## config.mk

```make
export PLATFORM = asap7
export DESIGN_NAME = alu_seq
export DESIGN_NICKNAME = d
export VERILOG_FILES = /design/src/rtl/alu_seq.sv
export SDC_FILE = /design/constraint.sdc
export NUM_CORES = 1
export LEC_CHECK = 0
export BUFFER_PORTS_ARGS = -buffer_cell BUFx3_ASAP7_75t_R
export CAP_MARGIN = 20
export CORE_UTILIZATION = 62
export CORNER = TC
export CTS_CLUSTER_SIZE = 28
export DETAILED_ROUTE_END_ITERATION = 8
export PLACE_DENSITY_LB_ADDON = 0.15
export SYNTH_ARGS = -nofsm -noshare
export SYNTH_HDL_FRONTEND = slang
export SYNTH_SLANG_ARGS = --single-unit
```

## constraint.sdc

```tcl
# times in ps, capacitances in fF
create_clock -name clk -period 1255 [get_ports clk]
set_clock_uncertainty 20 [all_clocks]
set_input_delay 188.25 -clock clk [delete_from_list [all_inputs] [get_ports clk]]
set_output_delay 188.25 -clock clk [all_outputs]
set_load 5 [all_outputs]
```

## src/rtl/alu_seq.sv

```systemverilog
// alu_seq: handshaked ALU with registered flags, iterative shifts and a shift-add multiplier
module alu_seq #(
  parameter int WIDTH = 16,
  parameter int AW = $clog2(WIDTH)
) (
  input  logic             clk,
  input  logic             reset,
  input  logic             in_valid,
  output logic             in_ready,
  input  logic [4:0]       op,
  input  logic [WIDTH-1:0] rdest,
  input  logic [WIDTH-1:0] rsrc,
  output logic             out_valid,
  input  logic             out_ready,
  output logic [WIDTH-1:0] result,
  output logic [4:0]       flags,
  output logic             illegal,
  output logic             busy
);
  typedef enum logic [1:0] {IDLE, SHIFT, MUL, DONE} state_t;
  localparam int CW = $clog2(WIDTH) + 1;
  state_t state, state_nx;
  logic [CW-1:0] cnt;
  logic [4:0] opr, alu_f;
  logic [WIDTH-1:0] sh, sh_nx, mcand, alu_r;
  logic [2*WIDTH-1:0] prod, prod_nx;
  logic [WIDTH:0] sum, add_s, sub_d;
  logic [AW-1:0] k;
  logic accept, cin, sh_out, last;
  assign k = rsrc[AW-1:0];
  assign in_ready = state == IDLE;
  assign out_valid = state == DONE;
  assign busy = state == SHIFT || state == MUL;
  assign accept = in_valid && in_ready;
  assign cin = flags[0] && (op == 5'd10 || op == 5'd11);
  assign last = cnt == CW'(1);
  // sequencing: multi-cycle ops count down in SHIFT/MUL, everything else goes straight to DONE
  always_comb begin
    state_nx = state;
    case (state)
      IDLE:    if (accept) state_nx = (op == 5'd12) ? MUL : (op >= 5'd7 && op <= 5'd9 && k != '0) ? SHIFT : DONE;
      SHIFT:   if (last) state_nx = DONE;
      MUL:     if (last) state_nx = DONE;
      default: if (out_ready) state_nx = IDLE;
    endcase
  end
  // single-cycle result and flags, evaluated on the operands being accepted
  always_comb begin
    add_s = {1'b0, rdest} + {1'b0, rsrc} + {{WIDTH{1'b0}}, cin};
    sub_d = {1'b0, rdest} - {1'b0, rsrc} - {{WIDTH{1'b0}}, cin};
    alu_r = '0;
    alu_f = flags;
    case (op)
      5'd0, 5'd10: begin
        alu_r = add_s[WIDTH-1:0];
        alu_f[0] = add_s[WIDTH];
        alu_f[2] = (rdest[WIDTH-1] == rsrc[WIDTH-1]) && (add_s[WIDTH-1] != rdest[WIDTH-1]);
      end
      5'd1, 5'd11: begin
        alu_r = sub_d[WIDTH-1:0];
        alu_f[0] = sub_d[WIDTH];
        alu_f[2] = (rdest[WIDTH-1] != rsrc[WIDTH-1]) && (sub_d[WIDTH-1] != rdest[WIDTH-1]);
      end
      5'd2: begin
        alu_r = result;
        alu_f[1] = rdest < rsrc;
        alu_f[4] = $signed(rdest) < $signed(rsrc);
      end
      5'd3: alu_r = rdest & rsrc;
      5'd4: alu_r = rdest | rsrc;
      5'd5: alu_r = rdest ^ rsrc;
      5'd6: alu_r = ~rsrc;
      5'd7, 5'd8, 5'd9: begin
        alu_r = rdest;
        alu_f[0] = 1'b0;
      end
      default: ;
    endcase
    if (op <= 5'd11) alu_f[3] = (op == 5'd2) ? (rdest == rsrc) : ~|alu_r;
  end
  // one shift step and one shift-add multiply step per cycle
  always_comb begin
    sh_nx = (opr == 5'd7) ? {sh[WIDTH-2:0], 1'b0} : {(opr == 5'd9) & sh[WIDTH-1], sh[WIDTH-1:1]};
    sh_out = (opr == 5'd7) ? sh[WIDTH-1] : sh[0];
    sum = {1'b0, prod[2*WIDTH-1:WIDTH]} + (prod[0] ? {1'b0, mcand} : '0);
    prod_nx = {sum, prod[WIDTH-1:1]};
  end
  // state, operand capture and result/flag writeback
  always_ff @(posedge clk) begin
    if (reset) begin
      state <= IDLE;
      result <= '0;
      flags <= '0;
      illegal <= 1'b0;
      cnt <= '0;
      opr <= '0;
      sh <= '0;
      mcand <= '0;
      prod <= '0;
    end else begin
      state <= state_nx;
      case (state)
        IDLE: if (accept) begin
          opr <= op;
          sh <= rdest;
          mcand <= rdest;
          prod <= {{WIDTH{1'b0}}, rsrc};
          cnt <= (op == 5'd12) ? CW'(WIDTH) : CW'(k);
          illegal <= op > 5'd12;
          if (state_nx == DONE) begin
            result <= alu_r;
            flags <= alu_f;
          end
        end
        SHIFT: begin
          sh <= sh_nx;
          cnt <= cnt - CW'(1);
          if (last) begin
            result <= sh_nx;
            flags[0] <= sh_out;
            flags[3] <= ~|sh_nx;
          end
        end
        MUL: begin
          prod <= prod_nx;
          cnt <= cnt - CW'(1);
          if (last) begin
            result <= prod_nx[WIDTH-1:0];
            flags[2] <= |prod_nx[2*WIDTH-1:WIDTH];
            flags[3] <= ~|prod_nx[WIDTH-1:0];
          end
        end
        default: ;
      endcase
    end
  end
endmodule

```

* Word level (Yosys, flattened, before mapping) *
Cells that the tools add are included.

storage, ports and cells
  word-level logic and storage cells = 130
  bits of input ports = 41
  register bits after elaboration = 98

cells by class
  mux-type cells = 35
  equality and inequality tests = 31
  bitwise logic cells = 5
  reductions and logical operators = 35
  add/sub/neg operators = 6
  magnitude comparators = 6

operators by type and width
  operator            count
  $pmux 16 s8         1
  $mux 16             7
  $pmux 32 s2         1
  $reduce_or 16->1    4
  $pmux 16 s3         1
  $add 16x16->17      2
  $lt 16x16->1        2
  $mux 32             1
  $pmux 16 s2         1
  $eq 5x4->1 const B  6
  $eq 5x3->1 const B  5
  $add 17x1->17       1
  $sub 16x16->17      1
  $sub 17x1->17       1
  $and 16x16->16      1
  $eq 16x16->1        1
  $not 16->16         1
  $or 16x16->16       1
  $xor 16x16->16      1
  $reduce_and 5->1    3
  $mux 2              6
  $eq 5x1->1 const B  2
  $eq 5x2->1 const B  2
  $le 5x4->1 const B  2
  32 further kinds    64

* Longest topological paths before layout *
  depth in word-level cells = 12
  depth in mapped cells = 31
  depth with buffers taken out = 28

* Least setup slack after synthesis *
OpenSTA, ideal clock, no wires.

  kind = reg-to-reg
  start = reg prod[0]
  end = reg flags[2]
  setup slack = 289.0 ps
  clock period less this slack = 966.0 ps
  cell stages (with the launch flop) = 32
  arrival time = 939.2 ps
  cell sequence = DFFHQNx1 BUFx2 BUFx2 BUFx2 OR2x2 FAx1 FAx1 INVx1 NOR2x1 OA21x2 OA22x2 OR2x2 MAJx2 OAI21x1 FAx1 OR4x1 OA21x2 AO21x1 MAJx2 OA21x2 OA21x2 OR3x1 AND2x2 FAx1 INVx1 AND4x1 AND4x1 AND4x1 AND4x1 AOI21x1 OR5x1 OA211x2

on the way
  longest elaborated chain between the ends = 5

RTL lines
  element                 RTL line  RTL
  from (decl)             26        logic [2*WIDTH-1:0] prod, prod_nx;
  from (signal assigned)  107       prod <= {{WIDTH{1'b0}}, rsrc};
  from (signal assigned)  125       prod <= prod_nx;
  $mux 16                 85        sum = {1'b0, prod[2*WIDTH-1:WIDTH]} + (prod[0] ? {1'b0, mcand} : '0);
  $add 16x16->17          85
  $reduce_or 16->1        129       flags[2] <= |prod_nx[2*WIDTH-1:WIDTH];
  $mux 2                  127       if (last) begin
  $pmux 1 s2              102       case (state)
  to (signal assigned)    112       flags <= alu_f;
  to (signal assigned)    129
  to (decl)               16        output logic [4:0] flags,

No other way between the ends. The select of a mux whose other input is x is not followed.
A chain may end at the register's enable or synchronous reset.

* Worst setup path after layout *
  start = reg prod[16]
  end = reg flags[2]

on the way
  longest elaborated chain between the ends = 4

RTL lines
  element           RTL line
  $add 16x16->17    85
  $reduce_or 16->1  129
  $mux 2            127
  $pmux 1 s2        102

No other way between the ends. The select of a mux whose other input is x is not followed.

==> key figures <==
Clock network
  • CTS Buffer Depth: 2
  • CTS sink cnt: a little under 100
  • Total CTS buffers: 9
  • Worst-Skew Late Latency: 72 ps
  • # resized after CTS: 0
  • Post-CTS Setup Inserts: 0
  • Root buf cell: BUFx4
  • CTS H-tree lvls: 3
  • CTS tree: done
  • CTS Hold Bufs: 0
  • Worst-path clk slew: 33 ps

Drt
  • DRT Pass-1 Iters: 4
  • Final ANT Viol Nets: 0
  • DRT iter0 DRCs: between 300 and 400
  • Vias: 11900
  • DRC viols: 0
  • M4 Wirelength: slightly below 600 µm
  • Routed length on M2: 1290 µm
  • Routed len/inst: 2.88 µm
  • Drt total wl: 3830 µm
  • WL M3: 1870 µm
  • DR vias/cell: between 8 and 9

Yosys
  • Leading area contributor after synthesis: DFFHQNx1
  • Syn. warnings: 1
  • Net Count, Synth: about 1300
  • Cell variety after synth: 47
  • Area contributors post-synth: DFFHQNx1 (20%), AO21x1 (6.6%), NAND2x1 (5.7%), XNOR2x2 (5.7%), OA211x2 (5.6%)
  • Register bit total from synthesis: 98
  • Synthesized instance count: roughly 1200
  • Yosys top cell area share: 0.200
  • Main synth FF type: DFFHQNx1
  • Seq/Total Area, Yosys: 0.200
  • Mean cell area of the mapped netlist: approximately 0.12 µm²
  • Synthesized cell area: 143 µm²
  • Post-synth ARST share: 0

Power and ir drop
  • P_int: 0.187 mW
  • Leakage: 129 nW
  • Maximum VDD drop: 0.000896 V
  • Switching Power: 0.125 mW
  • Sequential power share: 0.371
  • Pwr dens: 2110 nW/µm²
  • Clock power frac: 0.179
  • Sw frac: 0.401
  • Total power: ~0.31 mW
  • Combinational power share: 0.449

STA
  • Final setup TNS: 0 ps
  • Final hold violation count: 0
  • Worst hold slack: 41.9 ps
  • Slew @ Worst Pin: about 200 ps
  • Max-slew violations: 0
  • Slew HR: 0.362
  • Final period util: 0.722
  • Finish-stage setup viols: 0
  • RSZ-0062 raised after global routing: false
  • Crit path time final: between 900 and 1000 ps
  • Max Clock Freq: 1100 MHz

Placement
  • PortBufs: 65
  • Placed cells: about 1300
  • Final HPWL DP: 2900 µm
  • Post-place instance area: 146 µm²
  • Gp weighted congestion: 0.631

Setup path
  • Nature of the critical path startpoint: flop
  • Worst Path Buf+Inv: 2
  • Arr. time, crit path: 956 ps
  • Max incr delay on CP: 69 ps
  • Worst Path Max Fanout: 4
  • Critical Path Slowest Stage Cell: DFFHQNx1
  • Required time of the critical path: 1304 ps
  • Setup crit end kind: flop
  • Crit Path Class: flop to flop
  • CP top delay family: simple AND/OR/NAND/NOR gates

Layout
  • Area delta synth->final: 3.25%
  • Share of cells above drive strength 1: 0.404
  • Post-layout net count: 1263
  • Commonest cells after routing, fill and taps aside: INVx1 (114), AO21x1 (108), DFFHQNx1 (98)
  • Inserted Diodes: 0
  • Commonest non-fill, non-tap cell in the layout: INVx1
  • Post-Layout Cell Count: 1326
  • Finished Cell Area: 148 µm²

Floorplan
  • Initial Utilization: 0.638
  • FP Rows: 55
  • Die X: 17.2 µm
  • Die Height: 17.2 µm
  • I/O pins: 66
  • Core box area: 225 µm²
  • Total die area: 296 µm²

Global routing
  • GR Util All Layers: 0.152
  • First-pass GRT wire length: 5690 µm
  • Largest net degree at the start of global routing: 58
  • Vias in the first global route: 10200
  • GRT overflow: 0

Hold path
  • Worst min path class: flop to flop

Outcome
  • Status: complete, no violations

Flow run
  • Max Cap Violations: 0
## sequential cells by signal, indices dropped and copies added (netlist names)
signal / count
sh: 16
cnt: 5
result: 16
opr: 5
state: 2
flags: 5
mcand: 16
prod: 32
illegal: 1
## Yosys cell counts, types with 10 or more instances
cell type,instances
AND2x2,84
AND3x1,28
AND4x1,20
AND5x1,14
AO21x1,108
AO221x1,28
AO22x1,13
AO32x1,14
AOI211x1,17
AOI21x1,15
BUFx2,80
DFFHQNx1,98
FAx1,11
INVx1,114
MAJx2,22
NAND2x1,94
NOR2x1,54
OA211x2,69
OA21x2,68
OA222x2,21
OA22x2,10
OAI21x1,17
OAI22x1,17
OR2x2,42
OR3x1,32
OR4x1,12
XNOR2x2,51
XOR2x2,18
## kinds of logic after synthesis
family                   after synthesis  share of synthesized area
AO/OA/AOI/OAI                        412                      0.343
XOR/XNOR                              69                     0.0773
adder cells (fa/ha/maj)               33                     0.0358
buffers and inverters                209                     0.0853
flip-flops                            98                      0.200
AND/OR/NAND/NOR                      399                      0.259
## worst register-to-register path: cells and delay by family, from the launching register on
| kind | cells | stage delay (ps) |
|---|---|---|
| simple gates | 11 | 350 |
| compound gates | 9 | 215 |
| fa+ha+maj | 6 | 204 |
| flops | 1 | 69 |
| buf+inv | 2 | 48 |
## metrics by stage
stage | setup WS [ps] | utilization
final | 348 | 0.658
after global routing | 319 | 0.658
after CTS | 350 | 0.658
after detailed placement | 356 | 0.649
after global placement | 370 | 0.649
after floorplan | 289 | -
## metal layers
layer,vias up,global-route usage,share of wire
M3,1131,0.304,0.49
M5,2,0.0258,0.020
M1,4337,-,-
M7,-,0,0
M6,0,0,0
M2,6345,0.363,0.34
M4,85,0.0438,0.15
## layout make-up
class	instances	area, µm²
multi-input combinational	913	102
fill	1280	76.7
sequential	98	28.6
timing repair buffer	73	6.39
inverter	116	5.10
tap	110	3.21
clock inverter	7	1.25
clock buffer	9	0.919
## path summary, 6_finish.rpt
check        startpoint         end  slack (ps)  cells past startpoint
max            prod[16]    flags[2]         348                     28
min          result[12]  result[12]          42                      1
min reg2reg  result[12]  result[12]          42                      1
max reg2reg    prod[16]    flags[2]         348                     28
## power by group through the flow
| stage | Sequential, mW | Combinational [mW] | Clock, mW |
|---|---|---|---|
| 2_1_floorplan | 0.117 | 0.121 | 0 |
| 3_3_place_gp | 0.120 | 0.138 | 0 |
| 3_5_place_dp | 0.120 | 0.138 | 0 |
| 4_1_cts | 0.116 | 0.139 | 0.0556 |
| 5_1_grt | 0.117 | 0.145 | 0.0584 |
| 6_report | 0.116 | 0.140 | 0.0560 |
Power figures use the tool's default switching activity.
